==> config.mk <==
export PLATFORM = asap7
export DESIGN_NAME = pipe_hazard_ctrl_flat
export DESIGN_NICKNAME = d
export VERILOG_FILES = /design/src/rtl/pipe_hazard_ctrl_pkg.sv /design/src/rtl/pipe_hazard_ctrl_if.sv /design/src/rtl/pipe_hazard_ctrl_load_use_detect.sv /design/src/rtl/pipe_hazard_ctrl.sv /design/src/flat_wrapper.sv
export SDC_FILE = /design/constraint.sdc
export NUM_CORES = 1
export LEC_CHECK = 0
export BUFFER_PORTS_ARGS = -buffer_cell BUFx4_ASAP7_75t_R
export CAP_MARGIN = 10
export CORE_AREA = 3 3 7.1 7.3
export CORNER = WC
export DETAILED_ROUTE_END_ITERATION = 10
export DIE_AREA = 0 0 10.1 10.3
export PLACE_DENSITY = 0.7
export SLEW_MARGIN = 20
export SYNTH_ARGS = -nofsm -noshare
export SYNTH_HDL_FRONTEND = slang
export SYNTH_SLANG_ARGS = --single-unit
==> constraint.sdc <==
# times in ps, capacitances in fF
create_clock -name clk -period 770 [get_ports clk]
set_clock_uncertainty 10 [all_clocks]
set_input_delay 38.5 -clock clk [delete_from_list [all_inputs] [get_ports clk]]
set_output_delay 38.5 -clock clk [all_outputs]
set_load 1 [all_outputs]
==> src/rtl/pipe_hazard_ctrl_pkg.sv <==
// pipe_ctrl_pkg: state encoding and register-index constants shared by the pipeline sequencer.
package pipe_ctrl_pkg;
  localparam logic [1:0] S_RUN = 2'd0;
  localparam logic [1:0] S_DRAIN = 2'd1;
  localparam logic [1:0] S_HALTED = 2'd2;
  localparam int DEF_REG_ADDR_BITS = 5;
  localparam logic [DEF_REG_ADDR_BITS-1:0] ZERO_REG = '0;
  typedef enum logic [1:0] {RUN = S_RUN, DRAIN = S_DRAIN, HALTED = S_HALTED} state_t;
endpackage

==> src/rtl/pipe_hazard_ctrl_if.sv <==
// pipe_hazard_ctrl_if: hazard inputs and pipeline-register enable/clear controls.
interface pipe_hazard_ctrl_if #(parameter int REG_ADDR_BITS = pipe_ctrl_pkg::DEF_REG_ADDR_BITS);
  logic [REG_ADDR_BITS-1:0] id_rs, id_rt, ex_rt;
  logic id_uses_rs, id_uses_rt, ex_mem_read, ex_br_taken, ex_syscall, resume;
  logic pc_en, ifid_en, ifid_clr, idex_clr, exmem_en, memwb_en, halted;
  modport master(
    output id_rs, id_rt, ex_rt, id_uses_rs, id_uses_rt, ex_mem_read, ex_br_taken, ex_syscall, resume,
    input pc_en, ifid_en, ifid_clr, idex_clr, exmem_en, memwb_en, halted
  );
  modport slave(
    input id_rs, id_rt, ex_rt, id_uses_rs, id_uses_rt, ex_mem_read, ex_br_taken, ex_syscall, resume,
    output pc_en, ifid_en, ifid_clr, idex_clr, exmem_en, memwb_en, halted
  );
endinterface

==> src/rtl/pipe_hazard_ctrl_load_use_detect.sv <==
// load_use_detect: flags an ID instruction reading the nonzero destination of a load in EX.
module load_use_detect import pipe_ctrl_pkg::*; #(
  parameter int REG_ADDR_BITS = DEF_REG_ADDR_BITS
) (
  input  logic [REG_ADDR_BITS-1:0] id_rs,
  input  logic [REG_ADDR_BITS-1:0] id_rt,
  input  logic                     id_uses_rs,
  input  logic                     id_uses_rt,
  input  logic                     ex_mem_read,
  input  logic [REG_ADDR_BITS-1:0] ex_rt,
  output logic                     hazard
);
  assign hazard = ex_mem_read && ex_rt != REG_ADDR_BITS'(ZERO_REG) &&
                  ((id_uses_rs && id_rs == ex_rt) || (id_uses_rt && id_rt == ex_rt));
endmodule

==> src/rtl/pipe_hazard_ctrl.sv <==
// pipe_hazard_ctrl: pipeline register sequencing for load-use stall, branch flush and syscall drain/halt.
// Optional stall/flush performance counters are built when PERF_CNT_EN is defined.
module pipe_hazard_ctrl import pipe_ctrl_pkg::*; #(
  parameter int REG_ADDR_BITS = DEF_REG_ADDR_BITS,
  parameter int DRAIN_CYCLES = 3
`ifdef PERF_CNT_EN
  , parameter int CNT_BITS = 32
`endif
) (
  input logic clk,
  input logic rst,
  pipe_hazard_ctrl_if.slave bus
`ifdef PERF_CNT_EN
  , output logic [CNT_BITS-1:0] stall_cnt
  , output logic [CNT_BITS-1:0] flush_cnt
`endif
);
  localparam int DW = DRAIN_CYCLES > 1 ? $clog2(DRAIN_CYCLES) : 1;
  state_t state, state_nxt;
  logic [DW-1:0] drain_cnt;
  logic lu, pc_en, ifid_en, ifid_clr, idex_clr, exmem_en, memwb_en;
  load_use_detect #(.REG_ADDR_BITS(REG_ADDR_BITS)) u_lud (
    .id_rs(bus.id_rs), .id_rt(bus.id_rt), .id_uses_rs(bus.id_uses_rs), .id_uses_rt(bus.id_uses_rt),
    .ex_mem_read(bus.ex_mem_read), .ex_rt(bus.ex_rt), .hazard(lu)
  );
  always_ff @(posedge clk) begin
    state <= state_nxt;
    drain_cnt <= (rst || state != DRAIN) ? '0 : drain_cnt + 1'b1;
  end
  always_comb begin
    state_nxt = state;
    pc_en = 1'b1;
    ifid_en = 1'b1;
    ifid_clr = 1'b0;
    idex_clr = 1'b0;
    exmem_en = 1'b1;
    memwb_en = 1'b1;
    case (state)
      RUN: begin
        state_nxt = bus.ex_syscall ? DRAIN : RUN;
        pc_en = !(bus.ex_syscall || (!bus.ex_br_taken && lu));
        ifid_en = pc_en;
        ifid_clr = !bus.ex_syscall && bus.ex_br_taken;
        idex_clr = bus.ex_syscall || bus.ex_br_taken || lu;
      end
      DRAIN: begin
        state_nxt = drain_cnt == DW'(DRAIN_CYCLES - 1) ? HALTED : DRAIN;
        pc_en = 1'b0;
        ifid_en = 1'b0;
        idex_clr = 1'b1;
      end
      HALTED: begin
        state_nxt = bus.resume ? RUN : HALTED;
        pc_en = 1'b0;
        ifid_en = 1'b0;
        exmem_en = 1'b0;
        memwb_en = 1'b0;
      end
      default: state_nxt = RUN;
    endcase
    if (rst) begin
      state_nxt = RUN;
      pc_en = 1'b0;
      ifid_en = 1'b0;
      exmem_en = 1'b0;
      memwb_en = 1'b0;
      ifid_clr = 1'b1;
      idex_clr = 1'b1;
    end
  end
  assign bus.pc_en = pc_en;
  assign bus.ifid_en = ifid_en;
  assign bus.ifid_clr = ifid_clr;
  assign bus.idex_clr = idex_clr;
  assign bus.exmem_en = exmem_en;
  assign bus.memwb_en = memwb_en;
  assign bus.halted = state == HALTED;
`ifdef PERF_CNT_EN
  // Counters saturate rather than wrap so a long run never reports a small count.
  always_ff @(posedge clk) begin
    if (rst) begin
      stall_cnt <= '0;
      flush_cnt <= '0;
    end else if (state == RUN && !bus.ex_syscall) begin
      if (bus.ex_br_taken && flush_cnt != '1) flush_cnt <= flush_cnt + 1'b1;
      if (!bus.ex_br_taken && lu && stall_cnt != '1) stall_cnt <= stall_cnt + 1'b1;
    end
  end
`endif
endmodule

==> src/flat_wrapper.sv <==
// flat-port wrapper written by rule: the top's interface ports become plain ports
module pipe_hazard_ctrl_flat import pipe_ctrl_pkg::*;
#(
  parameter int REG_ADDR_BITS = DEF_REG_ADDR_BITS,
  parameter int DRAIN_CYCLES = 3

)
  (clk, rst, bus_id_rs, bus_id_rt, bus_ex_rt, bus_id_uses_rs, bus_id_uses_rt, bus_ex_mem_read, bus_ex_br_taken, bus_ex_syscall, bus_resume, bus_pc_en, bus_ifid_en, bus_ifid_clr, bus_idex_clr, bus_exmem_en, bus_memwb_en, bus_halted);
  pipe_hazard_ctrl_if #(.REG_ADDR_BITS(REG_ADDR_BITS)) bus_i ();
  input logic clk;
  input logic rst;
  input wire logic [$bits(bus_i.id_rs)-1:0] bus_id_rs;
  input wire logic [$bits(bus_i.id_rt)-1:0] bus_id_rt;
  input wire logic [$bits(bus_i.ex_rt)-1:0] bus_ex_rt;
  input wire logic [$bits(bus_i.id_uses_rs)-1:0] bus_id_uses_rs;
  input wire logic [$bits(bus_i.id_uses_rt)-1:0] bus_id_uses_rt;
  input wire logic [$bits(bus_i.ex_mem_read)-1:0] bus_ex_mem_read;
  input wire logic [$bits(bus_i.ex_br_taken)-1:0] bus_ex_br_taken;
  input wire logic [$bits(bus_i.ex_syscall)-1:0] bus_ex_syscall;
  input wire logic [$bits(bus_i.resume)-1:0] bus_resume;
  output wire logic [$bits(bus_i.pc_en)-1:0] bus_pc_en;
  output wire logic [$bits(bus_i.ifid_en)-1:0] bus_ifid_en;
  output wire logic [$bits(bus_i.ifid_clr)-1:0] bus_ifid_clr;
  output wire logic [$bits(bus_i.idex_clr)-1:0] bus_idex_clr;
  output wire logic [$bits(bus_i.exmem_en)-1:0] bus_exmem_en;
  output wire logic [$bits(bus_i.memwb_en)-1:0] bus_memwb_en;
  output wire logic [$bits(bus_i.halted)-1:0] bus_halted;
  assign bus_i.id_rs = bus_id_rs;
  assign bus_i.id_rt = bus_id_rt;
  assign bus_i.ex_rt = bus_ex_rt;
  assign bus_i.id_uses_rs = bus_id_uses_rs;
  assign bus_i.id_uses_rt = bus_id_uses_rt;
  assign bus_i.ex_mem_read = bus_ex_mem_read;
  assign bus_i.ex_br_taken = bus_ex_br_taken;
  assign bus_i.ex_syscall = bus_ex_syscall;
  assign bus_i.resume = bus_resume;
  assign bus_pc_en = bus_i.pc_en;
  assign bus_ifid_en = bus_i.ifid_en;
  assign bus_ifid_clr = bus_i.ifid_clr;
  assign bus_idex_clr = bus_i.idex_clr;
  assign bus_exmem_en = bus_i.exmem_en;
  assign bus_memwb_en = bus_i.memwb_en;
  assign bus_halted = bus_i.halted;
  pipe_hazard_ctrl #(.REG_ADDR_BITS(REG_ADDR_BITS), .DRAIN_CYCLES(DRAIN_CYCLES)) u_core (.clk(clk), .rst(rst), .bus(bus_i));
endmodule
==> results of run 1 <==
==> stage by stage <==
| step | instance area, µm² | hold WS (ps) | worst slack, ps | util | instances |
|---|---|---|---|---|---|
| after CTS | 9.856 | 9.581 | 338.7 | 0.6009 | 108 |
| after global routing | 9.856 | 9.394 | 325.9 | 0.6009 | 108 |
| after detailed placement | 9.637 | 63.97 | 395.0 | 0.5876 | 105 |
| final | 9.856 | 9.202 | 337.4 | 0.6009 | 108 |
| after floorplan | 6.094 | 46.47 | 407.0 | - | 50 |
| after global placement | 9.637 | 63.90 | 398.7 | 0.5876 | 105 |
==> layout make-up <==
cell class / count / area [µm²]
Inverter: 5 / 0.2187
Tap cell: 30 / 0.8748
Sequential cell: 4 / 1.166
Multi-Input combinational cell: 37 / 4.418
Fill cell: 98 / 6.546
Clock buffer: 3 / 0.2187
Timing Repair Buffer: 29 / 2.960
==> worst max path at each step <==
stage,startpoint,to,slack [ps],cells past startpoint
global placement,u_core.state[1]$_SDFF_PP0_,bus_pc_en,399,5
finish,u_core.state[0]$_SDFF_PP0_,bus_ifid_en,337,5
global route,u_core.state[0]$_SDFF_PP0_,bus_ifid_en,326,5
floorplan,u_core.state[1]$_SDFF_PP0_,bus_pc_en,407,5
CTS,u_core.state[0]$_SDFF_PP0_,bus_pc_en,339,5
detailed placement,u_core.state[0]$_SDFF_PP0_,bus_pc_en,395,5
==> state kept, by name, summed over array words and instances, names as in the netlist <==
name / count
u_core.drain_cnt: 2
u_core.state: 2
==> synthesized netlist by cell type, drive strengths merged <==
| cell | n | area (µm²) |
|---|---|---|
| AO221 | 1 | 0.1458 |
| AOI211 | 1 | 0.1750 |
| AO21 | 1 | 0.08748 |
| XOR2 | 1 | 0.1604 |
| BUF | 4 | 0.2916 |
| AO22 | 1 | 0.1312 |
| XNOR2 | 10 | 1.604 |
| AND4 | 2 | 0.2041 |
| OR2 | 1 | 0.08748 |
| INV | 5 | 0.2187 |
| NOR2 | 2 | 0.1750 |
| AND3 | 3 | 0.2624 |
| OR4 | 2 | 0.2041 |
| AOI21 | 2 | 0.2333 |
| DFFHQN | 4 | 1.166 |
| OA21 | 1 | 0.1021 |
| OA211 | 2 | 0.2333 |
| OR3 | 3 | 0.2624 |
| AND2 | 4 | 0.3499 |
==> power breakdown <==
group	leakage (nW)	internal (mW)	switching, mW
logic	105	0.00523	0.00220
registers	10.8	0.00511	0.000203
clock network	2.83	0.00304	0.00177
total	119	0.0134	0.00418
==> worst max-delay path, cell delays in order, from the launching register on <==
cell and delay [ps]:
DFFHQNx1 95, INVx1 50, OR4x1 61, OA211x2 58, AOI211x1 27, BUFx4 43
==> layer usage <==
| metal | global-route usage | up-vias | wire length (µm) |
|---|---|---|---|
| M1 | - | 226 | - |
| M2 | 0.03511 | 248 | 53 |
| M3 | 0.02667 | 35 | 55 |
| M4 | 0.01886 | 19 | 37 |
| M5 | 0.03229 | 0 | 36 |
| M6 | 0 | 0 | 0 |
| M7 | 0 | - | 0 |
==> placed cells by master (no fill, tap or decap), drive strengths merged <==
cell type	netlist	layout
AND2	4	4
AND3	3	3
AND4	2	2
AO21	1	1
AO22	1	1
AO221	1	1
AOI21	2	2
AOI211	1	1
BUF	4	32
DFFHQN	4	4
INV	5	5
NOR2	2	2
OA21	1	1
OA211	2	2
OR2	1	1
OR3	3	3
OR4	2	2
XNOR2	10	10
XOR2	1	1
==> cell families after synthesis <==
family / Yosys count / synth area share
compound gates: 9 / 0.1818
buf+inv: 9 / 0.08373
flops: 4 / 0.1914
simple gates: 17 / 0.2536
xor+xnor: 11 / 0.2895
==> results.cfg, run 1 <==
[clock_tree]
post_cts_resize_count = 0
cts_hold_repair.buffers = 0
cts_tree = built
root_buffer = BUFx2
clock_sinks = 4
post-cts-setup-buffers = 0
worst_skew_pair.late_latency_ps = 50
numCtsBuffers = 3
cts_max_path_buffers = 2
cts_max_level = 1
clock_transition_at_the_registers_of_the_reported_paths_ps = 15

[timing]
fin_setup_tns_ps = 0
timing.slew.headroom = 0.7437
period_minus_slack_ps = 432.6
max_slew.worst_pin.slew_ps = 82.00
unrepaired_setup_endpoints_after_global_routing = false
timing.final.crit_share = 0.5618
hold_violations = 0
finalMaxSlewViolations = 0
clock.fmax_mhz = 2312
setup-violations-final = 0

[place]
detailed_place_hpwl_um = 172.7
routabilityCongestion = 0.4530
numPortBuffers = 29

[drt]
drt-wirelength-per-cell_um = 1.694
route.final.wire_length_um = 183
route.antenna.remaining_nets = 0
routed_via_density = 4.889
drt_first_iter_violations = 6
drc = 0
firstDrtPassIters = 2
routed-via-count = 528

[power]
post-layout-total-power_mw = 0.01768
power.density_mw_per_mm2 = 1794
p_leak_nw = 119.0
vdd_drop_max_uv = 306.7

[outcome]
outcome = finished clean

[final_layout]
drive_above_1_share = 0.6538
fin_nets = 103
diodes = 0
syn_to_final_growth_pct = 61.73

[floorplanning]
placeableCoreArea_um2 = 16.40
die_height_um = 10.30
row_count = 15
fp.dieW_um = 10.10
die_area_um2 = 104.0
initial_standard_cell_utilization_of_the_core = 0.3715
io_pins = 30

[global_route]
first_global_vias = 550
global_route_wire_length_before_repair_um = 275
globalRoute.totalOverflow = 0
global_route_usage_over_all_layers = 0.02186
grt_max_degree = 8

[worst_setup_path]
worstReg2RegStart = u_core.state[1]$_SDFF_PP0_
critical_path_arrival_ps = 384
worst-endpoint-required_ps = 722
critical_path.startpoint_type = register
rr_worst_depth = 3
worstSetupEndpointType = primary output
reg2reg_setup_slack_ps = 513
crit-reg2reg-capture = u_core.state[0]$_SDFF_PP0_
critPathMaxFanout = 7
startpoint_to_endpoint_class_of_the_critical_path = register to primary output

[logic_synthesis]
netlist_instances = 50
syn-cell-area_um2 = 6.094
seq_area_frac_synth = 0.1914
ys_seq_elements = 4
syn_avg_cell_area_um2 = 0.1219
yosys_warnings = 1
syn_nets = 73
synth_cell_types = 19

[flow_run]
cap_violations = 0

[min_path]
hold_path_sink = u_core.state[1]$_SDFF_PP0_
hold_class = primary input to register
min_from = rst
number_of_cells_traversed_by_the_worst_hold_path = 2
(Power assumes the default switching activity.)
==> run 2, diff against run 1 <==
--- a/config.mk
+++ b/config.mk
@@ -5,13 +5,14 @@
 export SDC_FILE = /design/constraint.sdc
 export NUM_CORES = 1
 export LEC_CHECK = 0
+export ABC_AREA = 1
 export BUFFER_PORTS_ARGS = -buffer_cell BUFx4_ASAP7_75t_R
 export CAP_MARGIN = 10
-export CORE_AREA = 3 3 7.1 7.3
+export CORE_MARGIN = 3
+export CORE_UTILIZATION = 47
 export CORNER = WC
 export DETAILED_ROUTE_END_ITERATION = 10
-export DIE_AREA = 0 0 10.1 10.3
-export PLACE_DENSITY = 0.7
+export PLACE_DENSITY = 0.79
 export SLEW_MARGIN = 20
 export SYNTH_ARGS = -nofsm -noshare
 export SYNTH_HDL_FRONTEND = slang
==> constraint.sdc (replaced) <==
# times in ps, capacitances in fF
create_clock -name clk -period 410 [get_ports clk]
set_clock_uncertainty 10 [all_clocks]
set_input_delay 20.5 -clock clk [delete_from_list [all_inputs] [get_ports clk]]
set_output_delay 20.5 -clock clk [all_outputs]
set_load 1 [all_outputs]
==> run 2 against run 1 <==
Net effect: register-to-register slack worse by 350 ps; worst hold slack improved by 12 ps; final cell count grew 18%.
==> results.cfg, run 2 <==
[outcome]
outcome = finished clean

[clock_tree]
cts_hold_repair.buffers = 0
cts_tree = built
numCtsBuffers = 3
post-cts-setup-buffers = 0
cts_max_level = 1
clock_sinks = 4
clock_transition_at_the_registers_of_the_reported_paths_ps = 14
worst_skew_pair.late_latency_ps = 49
cts_max_path_buffers = 2
post_cts_resize_count = 0
root_buffer = BUFx2

[logic_synthesis]
ys_seq_elements = 4
netlist.area_leader.share = 0.2048
syn_nets = 93
syn-cell-area_um2 = 8.544
synth_cell_types = 20
yosys_warnings = 1
seq_area_frac_synth = 0.1365
syn_avg_cell_area_um2 = 0.1221
synth_common_cells = NOR2x1, XNOR2x1, NAND2x1
post_synth_arst_share = 0
synth_area_leaders = XNOR2x1, DFFHQNx1, NOR2x1
dominantRegCellSynth = DFFHQNx1
netlist_instances = 70
synth_largest_area_cell = XNOR2x1

[global_route]
first_global_vias = 633
global_route_wire_length_before_repair_um = 327
global_route_usage_over_all_layers = 0.02482
grt_max_degree = 7
globalRoute.totalOverflow = 0

[place]
routabilityCongestion = 0.4618
preCtsSetupSlack_ps = 74.21
detailed_place_hpwl_um = 195.9
numPortBuffers = 29

[worst_setup_path]
critPathMaxFanout = 5
crit_chain = INVx2 > OR2x2 > NOR2x1 > NAND2x1 > OA21x2 > AOI21x1 > BUFx4
critical_path_arrival_ps = 359
crit_path_max_incr_delay_ps = 98
startpoint_to_endpoint_class_of_the_critical_path = register to primary output
crit_path_top_delay_cell = DFFHQNx1
worstSetupEndpointType = primary output
critical_path.startpoint_type = register
worst-endpoint-required_ps = 380

[floorplanning]
initial_standard_cell_utilization_of_the_core = 0.5366
io_pins = 30
placeableCoreArea_um2 = 15.92
row_count = 14
die_height_um = 10.26
die_area_um2 = 105.3
fp.dieW_um = 10.26

[power]
vdd_drop_max_uv = 796.7
power.density_mw_per_mm2 = 3140
post-layout-total-power_mw = 0.03869
p_leak_nw = 140.3

[final_layout]
layout.filler_cells = 98
drive_above_1_share = 0.4646
layout_top_registers = u_core.drain_cnt: 2 flops, u_core.state: 2 flops
layout.cells.most_common_list = BUFx4, NOR2x1, XNOR2x1, NAND2x1, INVx1
leading_cell_type_in_the_layout_fill_and_taps_excluded = BUFx4
syn_to_final_growth_pct = 44.20
diodes = 0
fin_nets = 124

[drt]
drt_first_iter_violations = 1
firstDrtPassIters = 2
drc = 0
route.antenna.remaining_nets = 0
route.final.wire_length_um = 207
routed_via_density = 4.654
routed-via-count = 591
drt-wirelength-per-cell_um = 1.630

[flow_run]
cap_violations = 0

[timing]
max_slew.worst_pin.slew_ps = 87.82
setup-violations-final = 0
period_minus_slack_ps = 389.3
timing.final.ws_setup_ps = 20.71
clock.fmax_mhz = 2569
timing.final.crit_share = 0.9495
hold_slack_ps = 20.71
timing.slew.headroom = 0.7256
hold_violations = 0
unrepaired_setup_endpoints_after_global_routing = false
fin_setup_tns_ps = 0
finalMaxSlewViolations = 0

[min_path]
hold_class = primary input to register
## run 2: layout make-up
class / count / area, µm² / share of cell area
Multi-Input combinational cell: 54 / 6.736 / 0.5467
Timing Repair Buffer: 29 / 2.960 / 0.2402
Sequential cell: 4 / 1.166 / 0.09467
Tap cell: 28 / 0.8165 / 0.06627
Inverter: 9 / 0.4228 / 0.03432
Clock buffer: 3 / 0.2187 / 0.01775
## run 2: path summary, 6_finish.rpt
check	slack (ps)	end	cells past startpoint	start
max	21	bus_ifid_en	7	u_core.state[0]$_SDFF_PP0_
min reg2reg	90	u_core.drain_cnt[0]$_SDFF_PP0_	2	u_core.drain_cnt[0]$_SDFF_PP0_
max reg2reg	164	u_core.drain_cnt[0]$_SDFF_PP0_	3	u_core.state[1]$_SDFF_PP0_
min	21	u_core.drain_cnt[0]$_SDFF_PP0_	3	rst
## run 2: cell families after synthesis
kind of cell    after synthesis  share of synthesized area
xor+xnor                     16                     0.3174
flops                         4                     0.1365
simple gates                 30                     0.3635
compound gates                8                     0.1075
buf+inv                      12                    0.07509
## run 2: metrics by stage
step / utilization / instances / cell area (µm²)
2_1_floorplan: - / 70 / 8.544
3_3_place_gp: 0.7601 / 124 / 12.10
3_5_place_dp: 0.7601 / 124 / 12.10
4_1_cts: 0.7738 / 127 / 12.32
5_1_grt: 0.7738 / 127 / 12.32
6_report: 0.7738 / 127 / 12.32
## run 2: critical path: cells and delay by family (launching register included)
family | cells | cell delay (ps)
buf+inv | 2 | 69
compound gates | 2 | 54
flops | 1 | 98
simple gates | 3 | 88
## run 2: metal layers
| layer | part of all wire | track usage | routed length [µm] |
|---|---|---|---|
| M4 | 0.14 | 0.02106 | 30 |
| M2 | 0.37 | 0.04751 | 76 |
| M6 | 0 | 0 | 0 |
| M3 | 0.33 | 0.03521 | 68 |
| M7 | 0 | 0 | 0 |
| M5 | 0.15 | 0.02159 | 31 |
## run 2: where the power goes
group,internal [mW],total (mW),switching (mW)
sequential,0.00960,0.00999,0.000382
combinational,0.0108,0.0196,0.00861
clock,0.00572,0.00912,0.00340
==> run 3, diff against run 2 <==
--- a/config.mk
+++ b/config.mk
@@ -9,11 +9,13 @@
 export BUFFER_PORTS_ARGS = -buffer_cell BUFx4_ASAP7_75t_R
 export CAP_MARGIN = 10
 export CORE_MARGIN = 3
-export CORE_UTILIZATION = 47
+export CORE_UTILIZATION = 45
 export CORNER = WC
 export DETAILED_ROUTE_END_ITERATION = 10
 export PLACE_DENSITY = 0.79
 export SLEW_MARGIN = 20
 export SYNTH_ARGS = -nofsm -noshare
 export SYNTH_HDL_FRONTEND = slang
+export SYNTH_HIERARCHICAL = 1
+export SYNTH_MINIMUM_KEEP_SIZE = 0
 export SYNTH_SLANG_ARGS = --single-unit
==> run 3 against run 2 <==
Net effect: clock-buffer cell count unchanged; final cell count decreased by 9.4%; die area fell by 4.1%; non-clock buffer count stayed put; setup slack improved by 31 ps; power decreased by 8.7%; maximum frequency is 8.6% higher; final area fell by 11%; via count fell by 6.6%; critical endpoint unchanged; largest power group unchanged.
==> results.cfg, run 3 <==
[power]
vdd_drop_max_uv = 852.3
power.clock.fraction = 0.264
p_leak_nw = 127.0
power.density_mw_per_mm2 = 3219
power.share.combinational = 0.447
p_switching_mw = 0.01078
post-layout-total-power_mw = 0.03534
switching_share_of_total_power = 0.3050
intPower_mw = 0.02443
share_seq_of_total_power = 0.289

[logic_synthesis]
yosys.cell_count.top_type = NOR2x1
syn-cell-area_um2 = 7.392
yosys_warnings = 34
synth_common_cells = NOR2x1, XOR2x1, OAI21x1
post_synth_arst_share = 0
seq_area_frac_synth = 0.1578
ys_seq_elements = 4
syn_nets = 81
synth_cell_types = 18
netlist.area_leader.share = 0.2367
netlist_instances = 58
synth_area_leaders = XOR2x1, DFFHQNx1, NOR2x1
syn_avg_cell_area_um2 = 0.1274
synth_largest_area_cell = XOR2x1
dominantRegCellSynth = DFFHQNx1

[floorplanning]
die_height_um = 10.05
placeableCoreArea_um2 = 15.10
die_area_um2 = 101.0
io_pins = 30
fp.dieW_um = 10.05
row_count = 14
initial_standard_cell_utilization_of_the_core = 0.4894

[timing]
timing.final.ws_setup_ps = 51.66
timing.final.crit_share = 0.8740
setup-violations-final = 0
hold_violations = 0
clock.fmax_mhz = 2791
timing.slew.headroom = 0.5270
period_minus_slack_ps = 358.3
fin_setup_tns_ps = 0
unrepaired_setup_endpoints_after_global_routing = false
hold_slack_ps = 17.69
finalMaxSlewViolations = 0
max_slew.worst_pin.slew_ps = 151.4

[worst_setup_path]
critical_path.startpoint_type = register
worstSetupEndpointType = primary output
critPathMaxFanout = 7
worst-endpoint-required_ps = 380
startpoint_to_endpoint_class_of_the_critical_path = register to primary output
critical_path_arrival_ps = 328

[clock_tree]
cts_tree = built
post-cts-setup-buffers = 0
worst_skew_pair.late_latency_ps = 50
cts_hold_repair.buffers = 0
root_buffer = BUFx2
clock_sinks = 4
clock_transition_at_the_registers_of_the_reported_paths_ps = 15
cts_max_path_buffers = 2
cts_max_level = 1
post_cts_resize_count = 0
numCtsBuffers = 3

[final_layout]
fin_nets = 112
count_of_placed_standard_cells_in_the_final_layout_fillers_left_out = 115
drive_above_1_share = 0.4368
layout.filler_cells = 83
design_area_um2 = 10.98
syn_to_final_growth_pct = 48.52
layout.cells.most_common_list = BUFx4, NOR2x1, XOR2x1, OAI21x1
layout_top_registers = u_core/drain_cnt: 2 flops, u_core/state: 2 flops
diodes = 0
layout.core_utilization = 0.7268
leading_cell_type_in_the_layout_fill_and_taps_excluded = BUFx4

[drt]
drt_first_iter_violations = 2
drt-wirelength-per-cell_um = 1.661
firstDrtPassIters = 4
route.antenna.remaining_nets = 0
drc = 0
routed-via-count = 552
route.final.wire_length_um = 191
dr_wl_m3_um = 51
routed_via_density = 4.800
wirelength_m2_um = 56
wl_m4_um = 41

[min_path]
hold_class = primary input to register

[global_route]
first_global_vias = 585
grt_max_degree = 8
global_route_usage_over_all_layers = 0.02423
globalRoute.totalOverflow = 0
global_route_wire_length_before_repair_um = 278

[place]
dpl-instance-area_um2 = 10.76
detailed_place_hpwl_um = 185.5
dp.cells = 112
numPortBuffers = 29
preCtsSetupSlack_ps = 99.72
routabilityCongestion = 0.4630

[outcome]
outcome = finished clean

[flow_run]
cap_violations = 0
run 3: cell count changes in the layout (fill, tap and decap cells not counted), moves of 2 or more:
cell,change
OAI21x1,+3
NAND2x1,-5
INVx1,-3
NAND2x2,-2
INVx3,+2
XNOR2x1,-9
NOR3x1,-3
NAND3x1,+2
XOR2x2,-5
XOR2x1,+10
run 3: cells by family after synthesis:
group,synth area share
and+or+nand+nor,0.3116
DFF,0.1578
AOI/OAI and AO/OA,0.1420
buffers and inverters,0.1065
xor gates and xnor gates,0.2821
run 3: final timing paths:
path / startpoint / endpoint / slack, ps / cells after the start
setup / recovery: u_core/state[1]$_SDFF_PP0_ / bus_ifid_en / 52 / 4
setup reg to reg: u_core/state[1]$_SDFF_PP0_ / u_core/state[1]$_SDFF_PP0_ / 142 / 3
hold / removal: bus_resume / u_core/state[1]$_SDFF_PP0_ / 18 / 4
hold reg to reg: u_core/drain_cnt[0]$_SDFF_PP0_ / u_core/drain_cnt[0]$_SDFF_PP0_ / 93 / 1
run 3: worst max-delay path: stages, from the launching register on:
cell and delay, ps:
DFFHQNx1 137, XNOR2x1 57, OAI21x1 25, NOR2x1 20, BUFx4 38
run 3: layout make-up:
| class | count | area, µm² | area share |
|---|---|---|---|
| inverters | 7 | 0.3791 | 0.03453 |
| well taps | 28 | 0.8165 | 0.07437 |
| flip-flops and latches | 4 | 1.166 | 0.1062 |
| multi-input cells | 44 | 5.438 | 0.4954 |
| clock buffers | 3 | 0.2187 | 0.01992 |
| repair buffers | 29 | 2.960 | 0.2696 |
run 3: power by group through the flow:
stage	clock, mW	sequential, mW	combinational [mW]
4_1_cts	0.00939	0.0102	0.0160
5_1_grt	0.0101	0.0102	0.0166
3_5_place_dp	0	0.0104	0.0160
2_1_floorplan	0	0.0103	0.00845
6_report	0.00932	0.0102	0.0158
3_3_place_gp	0	0.0104	0.0159
run 3: routing by layer:
layer	vias to the layer above	share of wire	track usage
M1	223	-	-
M3	39	0.27	0.02648
M4	28	0.21	0.02377
M5	2	0.21	0.03777
M7	-	0	0
M6	0	0	0
M2	260	0.29	0.03844
